`src/rtl/store_align_unit.sv`:
```
// rtl/store_align_unit.sv - store lane alignment, in-order store queue and memory write issue
module store_align_unit #(
    parameter int DEPTH = 2,
    parameter int AW    = 64,
    parameter int DW    = 64
) (
    input  logic          clk,
    input  logic          rst,
    input  logic          st_valid,
    output logic          st_ready,
    input  logic [AW-1:0] st_addr,
    input  logic [DW-1:0] st_data,
    input  logic [1:0]    st_size,
    output logic          mem_req,
    output logic [AW-1:0] mem_addr,
    output logic [DW-1:0] mem_wdata,
    output logic [7:0]    mem_wmask,
    input  logic          mem_ack,
    output logic          misalign,
    input  logic [AW-1:0] ld_addr,
    output logic          ld_hazard,
    output logic          busy
);

    localparam int PW = (DEPTH > 1) ? $clog2(DEPTH) : 1;
    localparam int NB = DW / 8;

    typedef enum logic {
        IDLE,
        ISSUE
    } state_t;

    state_t state, next_state;

    // Queue storage and pointers; pointers carry one extra bit to tell full from empty
    logic [AW-1:0] q_addr  [DEPTH];
    logic [DW-1:0] q_wdata [DEPTH];
    logic [7:0]    q_wmask [DEPTH];
    logic [PW:0]   wr_ptr, rd_ptr;
    logic [PW:0]   wr_next, rd_next;
    logic [PW:0]   count, nxt_count;
    logic          full;

    // Aligned form of the incoming request
    logic [7:0]    base_mask;
    logic [DW-1:0] keep_bits;
    logic          mis;
    logic [AW-1:0] in_addr;
    logic [DW-1:0] in_data;
    logic [7:0]    in_mask;

    logic          accept, push, pop;
    logic          bypass;
    logic          load, clear;
    logic [AW-1:0] head_addr;
    logic [DW-1:0] head_wdata;
    logic [7:0]    head_wmask;
    logic [AW-1:0] ld_line;
    logic [PW-1:0] slot;

    // Size decode: byte-enable pattern, misalignment test and lane shift of the request
    always_comb begin
        base_mask = 8'h00;
        mis       = 1'b0;
        case (st_size)
            2'b00: base_mask = 8'h01;
            2'b01: begin
                base_mask = 8'h03;
                mis       = st_addr[0];
            end
            2'b10: begin
                base_mask = 8'h0F;
                mis       = |st_addr[1:0];
            end
            default: begin
                base_mask = 8'hFF;
                mis       = |st_addr[2:0];
            end
        endcase
        keep_bits = '0;
        for (int b = 0; b < NB; b++) begin
            keep_bits[8*b +: 8] = {8{base_mask[b]}};
        end
        in_mask = base_mask << st_addr[2:0];
        in_data = (st_data & keep_bits) << {st_addr[2:0], 3'b000};
        in_addr = {st_addr[AW-1:3], 3'b000};
    end

    assign count    = wr_ptr - rd_ptr;
    assign full     = (count == (PW+1)'(DEPTH));
    assign st_ready = !full;
    assign busy     = (count != '0);
    assign accept   = st_valid && st_ready;
    assign push     = accept && !mis;
    assign pop      = (state == ISSUE) && mem_ack;
    assign mem_req  = (state == ISSUE);

    assign wr_next   = wr_ptr + {{PW{1'b0}}, push};
    assign rd_next   = rd_ptr + {{PW{1'b0}}, pop};
    assign nxt_count = wr_next - rd_next;

    // The entry presented next cycle is the incoming request when the queue would otherwise be empty
    assign bypass     = push && (rd_next[PW-1:0] == wr_ptr[PW-1:0]);
    assign head_addr  = bypass ? in_addr : q_addr[rd_next[PW-1:0]];
    assign head_wdata = bypass ? in_data : q_wdata[rd_next[PW-1:0]];
    assign head_wmask = bypass ? in_mask : q_wmask[rd_next[PW-1:0]];

    // Queue entry write on push
    always_ff @(posedge clk) begin
        if (push) begin
            q_addr[wr_ptr[PW-1:0]]  <= in_addr;
            q_wdata[wr_ptr[PW-1:0]] <= in_data;
            q_wmask[wr_ptr[PW-1:0]] <= in_mask;
        end
    end

    // Queue pointers advance on push and on acknowledged pop
    always_ff @(posedge clk or negedge rst) begin
        if (!rst) begin
            wr_ptr <= '0;
            rd_ptr <= '0;
        end else begin
            wr_ptr <= wr_next;
            rd_ptr <= rd_next;
        end
    end

    // Misalignment pulse for the cycle after a dropped request
    always_ff @(posedge clk or negedge rst) begin
        if (!rst) begin
            misalign <= 1'b0;
        end else begin
            misalign <= accept && mis;
        end
    end

    // Issue FSM state register
    always_ff @(posedge clk or negedge rst) begin
        if (!rst) begin
            state <= IDLE;
        end else begin
            state <= next_state;
        end
    end

    // Issue FSM next state: present a new head whenever the queue will hold one
    always_comb begin
        next_state = state;
        load       = 1'b0;
        clear      = 1'b0;
        case (state)
            IDLE: begin
                if (nxt_count != '0) begin
                    next_state = ISSUE;
                    load       = 1'b1;
                end
            end
            ISSUE: begin
                if (pop) begin
                    if (nxt_count != '0) begin
                        load = 1'b1;
                    end else begin
                        next_state = IDLE;
                        clear      = 1'b1;
                    end
                end
            end
        endcase
    end

    // Registered write port fields, held stable until acknowledged
    always_ff @(posedge clk or negedge rst) begin
        if (!rst) begin
            mem_addr  <= '0;
            mem_wdata <= '0;
            mem_wmask <= '0;
        end else if (load) begin
            mem_addr  <= head_addr;
            mem_wdata <= head_wdata;
            mem_wmask <= head_wmask;
        end else if (clear) begin
            mem_addr  <= '0;
            mem_wdata <= '0;
            mem_wmask <= '0;
        end
    end

    assign ld_line = {ld_addr[AW-1:3], 3'b000};

    // Load hazard: any live queue slot whose line matches the load's line
    always_comb begin
        ld_hazard = 1'b0;
        slot      = '0;
        for (int i = 0; i < DEPTH; i++) begin
            slot = PW'(i) - rd_ptr[PW-1:0];
            if (({1'b0, slot} < count) && (q_addr[i] == ld_line)) begin
                ld_hazard = 1'b1;
            end
        end
    end

endmodule

```
`config.mk`:
```
export PLATFORM = ihp-sg13g2
export DESIGN_NAME = store_align_unit
export DESIGN_NICKNAME = d
export VERILOG_FILES = /design/src/rtl/store_align_unit.sv
export SDC_FILE = /design/constraint.sdc
export NUM_CORES = 1
export LEC_CHECK = 0
export BUFFER_PORTS_ARGS = -buffer_cell sg13g2_buf_2
export CORE_UTILIZATION = 28
export CTS_CLUSTER_SIZE = 8
export DETAILED_ROUTE_END_ITERATION = 6
export GPL_TIMING_DRIVEN = 1
export PLACE_DENSITY = 0.47
export SKIP_CTS_REPAIR_TIMING = 1
export SYNTH_ARGS = -nofsm -noshare
export SYNTH_HDL_FRONTEND = slang
export SYNTH_SLANG_ARGS = --single-unit
```
`constraint.sdc`:
```
create_clock -name clk -period 3.05 [get_ports clk]
set_clock_uncertainty 0.2 [all_clocks]
set_input_delay 0.305 -clock clk [delete_from_list [all_inputs] [get_ports clk]]
set_output_delay 0.305 -clock clk [all_outputs]
set_load 0.02 [all_outputs]
```
`ihp-sg13g2_excerpts/config.mk`:
```
# Excerpt of ihp-sg13g2/config.mk
# A value set with ?= is a default, which the design's own settings replace.
export DONT_USE_CELLS += \
sg13g2_lgcp_1 \
sg13g2_sighold \
sg13g2_slgcp_1 \
sg13g2_dfrbp_2
export MIN_ROUTING_LAYER    ?= Metal2
export MAX_ROUTING_LAYER    ?= Metal5
```
`ihp-sg13g2_excerpts/tech.lef`:
```
# Excerpt of ihp-sg13g2/lef/sg13g2_tech.lef
LAYER Metal2
  TYPE ROUTING ;
  DIRECTION VERTICAL ;
  PITCH 0.48 ;
  WIDTH 0.20 ;
END Metal2
LAYER Metal3
  TYPE ROUTING ;
  DIRECTION HORIZONTAL ;
  PITCH 0.42 ;
  WIDTH 0.20 ;
END Metal3
LAYER Metal4
  TYPE ROUTING ;
  DIRECTION VERTICAL ;
  PITCH 0.48 ;
  WIDTH 0.20 ;
END Metal4
LAYER Metal5
  TYPE ROUTING ;
  DIRECTION HORIZONTAL ;
  PITCH 0.42 ;
  WIDTH 0.20 ;
END Metal5
# Excerpt of ihp-sg13g2/lef/sg13g2_stdcell.lef
SITE CoreSite
  CLASS CORE ;
  SIZE 0.48 BY 3.78 ;
END CoreSite
```
`ihp-sg13g2_excerpts/setRC.tcl`:
```
# Excerpt of ihp-sg13g2/setRC.tcl
# Resistance in kohm and capacitance in pF, per um of wire. Final timing uses extracted values instead.
set_layer_rc -layer Metal2 -resistance 2.53519E-03 -capacitance 1.69121E-04
set_layer_rc -layer Metal3 -resistance 1.54329E-03 -capacitance 1.82832E-04
set_layer_rc -layer Metal4 -resistance 6.31424E-04 -capacitance 1.66454E-04
set_layer_rc -layer Metal5 -resistance 6.84051E-04 -capacitance 8.57431E-05
set_wire_rc -signal -resistance 2.07259E-03 -capacitance 1.73072E-04
set_wire_rc -clock -resistance 2.48603E-03 -capacitance 1.44812E-04
```
`ihp-sg13g2_excerpts/cells.lib`:
```
/* An excerpt, not the whole library; the values are those that the flow read. Cells: for some kinds
   of gate, the type with the most instances after synthesis (run 1). Some cells of the worst setup
   path after synthesis (run 1) are included. Delay tables are given for some arcs of that path, cut
   to the rows and columns near its slews and loads. Of an arc's conditions, only those that set its
   delay on the path are kept. The other tables are samples, cut to their first index points.
   Everything else is left out. */
/* ihp-sg13g2/lib/sg13g2_stdcell_typ_1p20V_25C.lib */
library (sg13g2_stdcell_typ_1p20V_25C) {
  delay_model : table_lookup;
  capacitive_load_unit (1,pf);
  leakage_power_unit : "1pW";
  time_unit : "1ns";
  voltage_unit : "1V";
  nom_temperature : 25;
  nom_voltage : 1.2;
  operating_conditions (sg13g2_stdcell_typ_1p20V_25C) {
    process : 1;
    temperature : 25;
    voltage : 1.2;
  }
  lu_table_template (TIMING_DELAY_7x7ds1) {
    variable_1 : input_net_transition;
    variable_2 : total_output_net_capacitance;
  }
  power_lut_template (passive_POWER_7x1ds1) {
    variable_1 : input_transition_time;
  }
  cell (sg13g2_a21oi_1) {
    area : 9.072;
    cell_leakage_power : 114.477;
    pin (Y) {
      direction : "output";
      function : "!((A1*A2)+B1)";
    }
    pin (A1) {
      direction : "input";
      capacitance : 0.00301392;
    }
    pin (A2) {
      direction : "input";
      capacitance : 0.00304949;
    }
    pin (B1) {
      direction : "input";
      capacitance : 0.00287829;
    }
  }
  cell (sg13g2_a22oi_1) {
    area : 10.8486;
    pin (Y) {
      direction : "output";
      function : "!((A1*A2)+(B1*B2))";
      timing () {
        related_pin : "A2";
        timing_sense : negative_unate;
        timing_type : combinational;
        when : "(A1 * B1)";
        cell_fall (TIMING_DELAY_7x7ds1) {
          index_1 ("0.0186, 0.0966, 0.174");
          index_2 ("0.001, 0.0234");
          values ( \
            "0.0483823, 0.143352", \
            "0.0785711, 0.180684", \
            "0.0991092, 0.213344" \
          );
        }
      }
    }
    pin (A1) {
      direction : "input";
      capacitance : 0.00310361;
    }
    pin (A2) {
      direction : "input";
      capacitance : 0.00309569;
    }
    pin (B1) {
      direction : "input";
      capacitance : 0.00303787;
    }
    pin (B2) {
      direction : "input";
      capacitance : 0.00301539;
    }
  }
  cell (sg13g2_buf_16) {
    area : 45.36;
    pin (X) {
      direction : "output";
      function : "A";
      timing () {
        related_pin : "A";
        timing_sense : positive_unate;
        timing_type : combinational;
        cell_fall (TIMING_DELAY_7x7ds1) {
          index_1 ("0.0186, 0.0966, 0.174");
          index_2 ("0.001, 0.3744, 0.624");
          values ( \
            "0.0631229, 0.12956, 0.165312", \
            "0.100157, 0.167888, 0.203552", \
            "0.124746, 0.194519, 0.230303" \
          );
        }
      }
    }
    pin (A) {
      direction : "input";
      capacitance : 0.0170499;
    }
  }
  cell (sg13g2_buf_4) {
    area : 14.5152;
    pin (X) {
      direction : "output";
      function : "A";
      timing () {
        related_pin : "A";
        timing_sense : positive_unate;
        timing_type : combinational;
        cell_rise (TIMING_DELAY_7x7ds1) {
          index_1 ("0.0186, 0.0966, 0.174");
          index_2 ("0.001, 0.0936");
          values ( \
            "0.0708627, 0.146472", \
            "0.112562, 0.189354", \
            "0.142069, 0.221334" \
          );
        }
      }
    }
    pin (A) {
      direction : "input";
      capacitance : 0.00370215;
    }
  }
  cell (sg13g2_dfrbpq_1) {
    area : 48.9888;
    cell_leakage_power : 510.516;
    pin (Q) {
      direction : "output";
      function : "IQ";
    }
    pin (CLK) {
      direction : "input";
      capacitance : 0.00276968;
      internal_power () {
        rise_power (passive_POWER_7x1ds1) {
          index_1 ("0.0186, 0.0966");
          values ( \
            "0.0110468, 0.0106605" \
          );
        }
      }
    }
    pin (D) {
      direction : "input";
      capacitance : 0.00141962;
    }
    pin (RESET_B) {
      direction : "input";
      capacitance : 0.00508666;
    }
    ff (IQ,IQN) {
      clear : "RESET_B'";
      clocked_on : "CLK";
      next_state : "D";
    }
  }
  cell (sg13g2_mux2_1) {
    area : 18.144;
    cell_leakage_power : 246.339;
    pin (X) {
      direction : "output";
      function : "(!S*A0)+(S*A1)";
    }
    pin (A0) {
      direction : "input";
      capacitance : 0.00278055;
    }
    pin (A1) {
      direction : "input";
      capacitance : 0.00288461;
    }
    pin (S) {
      direction : "input";
      capacitance : 0.00505031;
    }
  }
  cell (sg13g2_nand2_1) {
    area : 7.2576;
    cell_leakage_power : 81.2456;
    pin (Y) {
      direction : "output";
      function : "!(A*B)";
    }
    pin (A) {
      direction : "input";
      capacitance : 0.00288593;
    }
    pin (B) {
      direction : "input";
      capacitance : 0.00297812;
    }
  }
  cell (sg13g2_nand4_1) {
    area : 10.8864;
    pin (Y) {
      direction : "output";
      function : "!(A*B*C*D)";
      timing () {
        related_pin : "C";
        timing_sense : negative_unate;
        timing_type : combinational;
        cell_rise (TIMING_DELAY_7x7ds1) {
          index_1 ("0.0186, 0.0966, 0.174");
          index_2 ("0.001, 0.0234, 0.039");
          values ( \
            "0.0334166, 0.0978735, 0.141451", \
            "0.06469, 0.141592, 0.186053", \
            "0.0828102, 0.177369, 0.226036" \
          );
        }
      }
    }
    pin (A) {
      direction : "input";
      capacitance : 0.00287103;
    }
    pin (B) {
      direction : "input";
      capacitance : 0.00301034;
    }
    pin (C) {
      direction : "input";
      capacitance : 0.00302907;
    }
    pin (D) {
      direction : "input";
      capacitance : 0.00299934;
    }
  }
  cell (sg13g2_o21ai_1) {
    area : 9.072;
    cell_leakage_power : 126.64;
    pin (Y) {
      direction : "output";
      function : "!((A1+A2)*B1)";
      timing () {
        related_pin : "A1";
        timing_sense : negative_unate;
        timing_type : combinational;
        cell_rise (TIMING_DELAY_7x7ds1) {
          index_1 ("0.0186, 0.0966");
          index_2 ("0.001, 0.0234");
          values ( \
            "0.0668415, 0.223627", \
            "0.0953483, 0.256032" \
          );
        }
      }
    }
    pin (A1) {
      direction : "input";
      capacitance : 0.00337155;
    }
    pin (A2) {
      direction : "input";
      capacitance : 0.0033406;
    }
    pin (B1) {
      direction : "input";
      capacitance : 0.00320963;
    }
  }
  cell (sg13g2_or2_1) {
    area : 9.072;
    pin (X) {
      direction : "output";
      function : "(A+B)";
      timing () {
        related_pin : "A";
        timing_sense : positive_unate;
        timing_type : combinational;
        cell_rise (TIMING_DELAY_7x7ds1) {
          index_1 ("0.0186, 0.0966");
          index_2 ("0.001, 0.0234, 0.039");
          values ( \
            "0.0563667, 0.122341, 0.165774", \
            "0.0935304, 0.160028, 0.203514" \
          );
        }
      }
    }
    pin (A) {
      direction : "input";
      capacitance : 0.00246875;
    }
    pin (B) {
      direction : "input";
      capacitance : 0.00229712;
    }
  }
  cell (sg13g2_or3_1) {
    area : 12.7008;
    pin (X) {
      direction : "output";
      function : "(A+B+C)";
      timing () {
        related_pin : "A";
        timing_sense : positive_unate;
        timing_type : combinational;
        cell_fall (TIMING_DELAY_7x7ds1) {
          index_1 ("0.0966, 0.174");
          index_2 ("0.001, 0.0234");
          values ( \
            "0.159973, 0.235072", \
            "0.178827, 0.255109" \
          );
        }
      }
    }
    pin (A) {
      direction : "input";
      capacitance : 0.00259423;
    }
    pin (B) {
      direction : "input";
      capacitance : 0.00252763;
    }
    pin (C) {
      direction : "input";
      capacitance : 0.00240308;
    }
  }
}
```
; ---- The excerpt's cells in the synthesized netlist (run 1)
[synth_cells_by_type]
columns = cell_type, count, total_area_um2
row1 = nand2_1, 447, 3244.1
row2 = dfrbpq_1, 405, 19840.5
row3 = o21ai_1, 315, 2857.7
row4 = a21oi_1, 219, 1986.8
row5 = mux2_1, 205, 3719.5
row6 = a22oi_1, 37, 401.4
row7 = nand4_1, 28, 304.8
row8 = buf_16, 14, 635.0
row9 = buf_4, 14, 203.2
row10 = or2_1, 13, 117.9
row11 = or3_1, 1, 12.7
row12 = other types (22), 608, 6203.4
row13 = total, 2306, 39527.1

; ---- Cell delays on the worst setup path before layout (run 1)
; Ideal clock, no wire load.
[synth_path_start]
path_kind = input -> register
port_arrival_ns = 0.3050
[synth_arcs]
columns = cell_type, pins, edge_in_out, input_transition_ns, load_cap_pF, arc_delay_ns, out_arrival_ns
row1 = buf_4, A->X, rise->rise, 0.0000, 0.0195, 0.0759, 0.3809
row2 = or2_1, A->X, rise->rise, 0.0360, 0.0027, 0.0696, 0.4505
row3 = buf_2, A->X, rise->rise, 0.0227, 0.0121, 0.0751, 0.5256
row4 = a22oi_1, A2->Y, rise->fall, 0.0367, 0.0036, 0.0664, 0.5919
row5 = buf_4, A->X, fall->fall, 0.0544, 0.0231, 0.0951, 0.6870
row6 = nand4_1, C->Y, fall->rise, 0.0335, 0.0062, 0.0551, 0.7420
row7 = nand4_1, C->Y, rise->fall, 0.0544, 0.0084, 0.1505, 0.8925
row8 = or3_1, A->X, fall->fall, 0.1340, 0.0036, 0.1777, 1.0702
row9 = buf_4, A->X, fall->fall, 0.0366, 0.0371, 0.0962, 1.1664
row10 = buf_16, A->X, fall->fall, 0.0431, 0.1341, 0.0986, 1.2649
row11 = buf_16, A->X, fall->fall, 0.0413, 0.0328, 0.0796, 1.3445
row12 = o21ai_1, A1->Y, fall->rise, 0.0229, 0.0014, 0.0713, 1.4158
[synth_capture]
arrival_time_ns = 1.4158
t_required_ns = 2.7222
setup_slack_ns = 1.3064

==> impl_metrics.py, run 1 <==
metrics = {
    "cts": {
        "h-tree-depth": 3,
        "clockRootBuffer": "buf_16",
        "clockBufferDepth": 3,
        "clk_pin_slew_ns": 0.02,
        "cts_tree": "done",
        "cts_buffers": 60,
        "cts_sinks": 405,
        "clk_latency_ns": 0.30,
    },
    "placement": {
        "routabilityCongestion": 0.592,
        "dpl_cell_area_um2": 44600,
        "place_hpwl_um": 93100,
        "post-place-ws_ns": 0.452,
        "port_buffers": 332,
        "placed_cells": 3004,
    },
    "sta": {
        "rsz0062_at_grt": "no",
        "drv_fanout": 0,
        "clock.fmax_mhz": 412,
        "finalMaxSlewViolations": 0,
        "hold_viol": 0,
        "setup-tns-final_ns": 0,
        "fin_crit_sh_pct": 79.6,
        "whs_ns": 0.0666,
        "finalSetupViolations": 0,
        "relSlewSlack_pct": 78.2,
        "finalWorstSetupSlack_ns": 0.621,
        "min_period_ns": 2.43,
        "tightestPinTransition_ns": 0.547,
    },
    "die": {
        "tap_cells": 0,
        "fp.dieH_um": 411,
        "io_pins": 339,
        "die_width_um": 411,
        "die-area_um2": 169000,
        "core_area_um2": 140000,
        "initial_core_util_pct": 28.1,
        "num_rows": 99,
    },
    "routing": {
        "metal2_length_um": 57700,
        "drc": 0,
        "vias": 19027,
        "antenna_left": 0,
        "routed_wl_um": 113000,
        "avgViaCountPerCell": 6.08,
        "avgRoutedWirePerCell_um": 36.2,
        "wl_metal3_um": 51800,
        "drt-initial-drc-count": 1072,
        "first_pass_iters": 4,
        "metal4RoutedLength_um": 3780,
    },
    "global_route": {
        "grt_max_degree": 9,
        "grt_pass1_vias": 19439,
        "gr-usage-all-layers_pct": 8.44,
        "antenna_found_initial": 2,
        "gr-total-overflow": 0,
        "grt_pass1_wl_um": 161000,
    },
    "logic_synthesis": {
        "syn-cell-area_um2": 39500,
        "synthCells": 2306,
        "ys_seq_elements": 405,
        "yosys-top-cells-count": "nand2_1 (447), dfrbpq_1 (405), o21ai_1 (315)",
        "synth_top_area_share_pct": 50.2,
        "yosysTopAreaCell": "dfrbpq_1",
        "synth_top_cells_by_area": "dfrbpq_1 (50%), mux2_1 (9.4%), nand2_1 (8.2%)",
        "synth_cell_types": 33,
        "synth-main-ff-cell": "dfrbpq_1",
        "synth-seq-area-share_pct": 50.2,
        "ys_warn_count": 1,
        "syn_area_per_cell_um2": 17.1,
        "synth_most_common_cell": "nand2_1",
    },
    "worst_setup_path": {
        "crit_buf_inv": 6,
        "slowest_stage": "dlygate4sd3_1",
        "cpMostUsedCell": "buf_1",
        "crit_arrival_ns": 2.40,
        "critPathTopFamily": "buffers and inverters",
        "path_class": "in2reg",
        "slowest_delay_ns": 0.36,
        "cp-start-kind": "input port",
        "crit_chain": "dlygate4sd3_1 -> buf_2 -> nand2_1 -> xor2_1 -> buf_1 -> buf_2 -> buf_1 -> buf_1 -> mux2_1 -> a21oi_1 -> o21ai_1",
        "critPathMaxFanout": 8,
        "crit_path_end_kind": "flip-flop",
        "required_ns": 3.02,
    },
    "layout": {
        "final_core_util_pct": 34.5,
        "antenna_cells": 0,
        "drive_above_1_share_pct": 14.1,
        "instances_no_fill": 3128,
        "syn2layout_area_growth_pct": 22.7,
        "final_nets": 3322,
        "stdcell_area_um2": 48500,
    },
    "flow_run": {
        "max_cap_violations": 0,
    },
    "hold_path": {
        "hold_path_class": "in2reg",
    },
    "power_and_ir_drop": {
        "power_density_nw_per_um2": 488,
        "leakagePower_nw": 6020,
        "peakVddDrop_v": 0.00911,
        "power_mw": 23.7,
    },
    "status": {
        "status": "finished clean",
    },
}
## sequential cells by signal (all words and copies together), names as in the netlist, 2 cells and up
| name | count |
|---|---|
| mem_wmask | 8 |
| q_addr | 122 |
| mem_wdata | 64 |
| rd_ptr | 2 |
| wr_ptr | 2 |
| q_wdata | 128 |
| q_wmask | 16 |
| mem_addr | 61 |
## cells by family (layout without fill, tap and decap cells)
logic type,after synthesis,after routing,synth area share [%]
muxes,205,205,9.41
and+or+nand+nor,676,676,13.6
DFF,405,405,50.2
other,2,269,0.0367
xor gates and xnor gates,101,101,3.71
AOI/OAI and AO/OA,675,675,16.9
buffers and inverters,242,797,6.19
## routing by layer
layer | vias up | GRT usage, % | part of all wire, %
Metal4 | 6 | 0.441 | 3.3
Metal5 | - | 0 | 0.0062
Metal3 | 412 | 13.9 | 46
Metal1 | 9670 | - | -
Metal2 | 8939 | 20.0 | 51
## layout by cell type (no fill, tap or decap), types with 5 or more instances in the layout
cell type	Yosys	layout
buf_8	1	5
or2_1	13	13
buf_4	14	6
nand4_1	28	28
a22oi_1	37	37
tiehi	1	266
nor3_1	5	5
a221oi_1	52	52
nor4_1	15	15
a21o_1	51	51
buf_16	14	65
inv_1	50	50
nand2_1	447	447
dlygate4sd3_1	0	58
buf_2	72	363
nand3_1	7	7
nor2_1	50	50
nor2b_1	18	18
nand2b_1	16	16
o21ai_1	315	315
buf_1	91	250
xor2_1	35	35
a21oi_1	219	219
and2_1	60	60
mux2_1	205	205
xnor2_1	66	66
dfrbpq_1	405	405
nand3b_1	11	11
## worst min-delay path: cells and delay by family
kind	cells	cell delay, ns
AND/OR/NAND/NOR	1	0.07
AO/OA/AOI/OAI	1	0.07
buffers and inverters	1	0.08
## cell type report
type	instances	area, um2
Tie cell	269	1950
Inverter	50	272
Multi-Input combinational cell	1657	17200
Clock buffer	66	2970
Timing Repair Buffer	681	6240
Sequential cell	405	19800
Fill cell	9046	92000
## power by group
part | internal (mW) | switching, mW
sequential | 10.4 | 1.01
combinational | 3.03 | 4.37
clock | 3.12 | 1.69
total | 16.6 | 7.07
## final timing paths
| check | slack (ns) | cells after the start | end | startpoint |
|---|---|---|---|---|
| worst max-delay path | 0.62 | 11 | mem_wmask[3] | mem_ack |
| worst min-delay path | 0.07 | 3 | q_wdata[0][0] | st_data[0] |
| worst max register to register | 0.76 | 10 | mem_wdata[39] | rd_ptr[0] |
| worst min register to register | 0.08 | 2 | q_wdata[1][34] | q_wdata[1][34] |
| max in group asynchronous | 1.75 | 4 | misalign | rst |
| min in group asynchronous | 0.35 | 2 | mem_wdata[57] | rst |
(Power assumes the default switching activity.)
==> inputs of run 2 (changes only) <==
==> constraint.sdc (replaced) <==
create_clock -name clk -period 2.5 [get_ports clk]
set_clock_uncertainty 0.2 [all_clocks]
set_input_delay 0.25 -clock clk [delete_from_list [all_inputs] [get_ports clk]]
set_output_delay 0.25 -clock clk [all_outputs]
set_load 0.02 [all_outputs]
==> impl_metrics.py, run 2 (synthesized netlist as in run 1, its figures left out) <==
metrics = {
    "routing": {
        "avgViaCountPerCell": 5.95,
        "routed_wl_um": 114000,
        "drc": 0,
        "wl_metal3_um": 51900,
        "metal4RoutedLength_um": 3360,
        "first_pass_iters": 4,
        "vias": 18890,
        "metal2_length_um": 58700,
        "avgRoutedWirePerCell_um": 35.9,
        "drt-initial-drc-count": 1069,
        "antenna_left": 0,
    },
    "die": {
        "tap_cells": 0,
        "initial_core_util_pct": 28.1,
        "die-area_um2": 169000,
        "io_pins": 339,
        "num_rows": 99,
        "core_area_um2": 140000,
        "fp.dieH_um": 411,
        "die_width_um": 411,
    },
    "power_and_ir_drop": {
        "comb_power_share_pct": 31.8,
        "p_seq_share_pct": 48.0,
        "netSwitchingFraction_pct": 29.9,
        "pwr-share-clk_pct": 20.2,
        "power_mw": 29.1,
        "p_int_mw": 20.4,
        "power.switching_mw": 8.68,
        "leakagePower_nw": 5990,
        "peakVddDrop_v": 0.0160,
        "power_density_nw_per_um2": 591,
    },
    "layout": {
        "instances_no_fill": 3173,
        "final_core_util_pct": 35.0,
        "most-common-layout-cells": "nand2_1 (447), dfrbpq_1 (405), buf_2 (392)",
        "syn2layout_area_growth_pct": 24.4,
        "final_nets": 3366,
        "drive_above_1_share_pct": 15.3,
        "antenna_cells": 0,
        "largest_reg_flops": 128,
        "layout_commonest_cell": "nand2_1",
        "stdcell_area_um2": 49200,
    },
    "sta": {
        "finalMaxSlewViolations": 0,
        "clock.fmax_mhz": 429,
        "hold_viol": 0,
        "drv_fanout": 0,
        "whs_ns": 0.0455,
        "finalWorstSetupSlack_ns": 0.167,
        "min_period_ns": 2.33,
        "rsz0062_at_grt": "no",
        "tightestPinTransition_ns": 0.519,
        "relSlewSlack_pct": 79.3,
        "setup-tns-final_ns": 0,
        "fin_crit_sh_pct": 93.3,
        "finalSetupViolations": 0,
    },
    "worst_setup_path": {
        "path_class": "in2reg",
        "r2r_cells": 9,
        "crit_path_end_kind": "flip-flop",
        "critPathMaxFanout": 8,
        "crit_arrival_ns": 2.29,
        "regToRegEndpoint": "mem_addr[13]",
        "required_ns": 2.46,
        "cp-start-kind": "input port",
        "r2r_slack_ns": 0.35,
        "reg2reg_from": "mem_req",
    },
    "global_route": {
        "grt_pass1_vias": 19686,
        "antenna_found_initial": 0,
        "grt_max_degree": 9,
        "grt_pass1_wl_um": 161000,
        "gr-usage-all-layers_pct": 8.47,
        "gr-total-overflow": 0,
    },
    "cts": {
        "h-tree-depth": 3,
        "cts_buffers": 60,
        "clk_pin_slew_ns": 0.03,
        "cts_tree": "done",
        "clockBufferDepth": 3,
        "clk_latency_ns": 0.30,
        "clockRootBuffer": "buf_16",
        "cts_sinks": 405,
    },
    "placement": {
        "place_hpwl_um": 93800,
        "placed_cells": 3036,
        "dpl_cell_area_um2": 45100,
        "routabilityCongestion": 0.597,
        "port_buffers": 332,
        "post-place-ws_ns": 0.138,
    },
    "hold_path": {
        "hold_start": "st_data[1]",
        "hold_path_class": "in2reg",
        "worstHoldEndpoint": "q_wdata[1][1]",
        "min_path_cells": 3,
    },
    "flow_run": {
        "max_cap_violations": 0,
    },
    "status": {
        "status": "finished clean",
    },
}
## run 2: changes by cell type in the layout (fill, tap and decap cells not counted), sizes merged
cell         before  now
buf             689  720
dlygate4sd3      58   70
inv              50   52
## run 2: critical path, cell delays in order
cell,delay (ns)
dlygate4sd3_1,0.36
buf_2,0.11
nand2_1,0.14
xor2_1,0.34
buf_2,0.20
buf_1,0.26
buf_1,0.26
nand2_1,0.09
a21oi_1,0.11
a21oi_1,0.06
o21ai_1,0.10
## run 2: worst max path at each step
stage	from	to	cells past startpoint
2_1_floorplan	wr_ptr[0]	mem_wdata[16]	11
3_3_place_gp	st_addr[0]	mem_addr[40]	12
3_5_place_dp	st_addr[0]	mem_addr[39]	12
4_1_cts	q_addr[1][46]	ld_hazard	6
5_1_grt	q_addr[1][46]	ld_hazard	6
6_report	mem_ack	mem_addr[13]	11
## run 2: layout make-up
cell class | count | area (um2)
timing repair buffer | 725 | 6910
clock buffer | 65 | 2950
clock inverter | 2 | 12.7
fill | 9058 | 91300
multi-input combinational | 1657 | 17200
tie | 269 | 1950
inverter | 50 | 272
sequential | 405 | 19800
## run 2: metal layers
layer   vias to the layer above  share of wire (%)  global-route usage (%)
Metal1                     9756                  -                       -
Metal2                     8734                 52                    20.1
Metal3                      396                 46                    14.0
Metal4                        4                2.9                   0.407
Metal5                        -              0.014                       0
## run 2: power by group through the flow
stage,Clock (mW),Combinational [mW],Sequential (mW)
global placement,0,9.22,14.0
floorplan,0,5.93,14.0
detailed placement,0,9.28,14.1
global route,6.18,10.3,14.2
CTS,5.92,9.34,14.0
finish,5.86,9.24,14.0
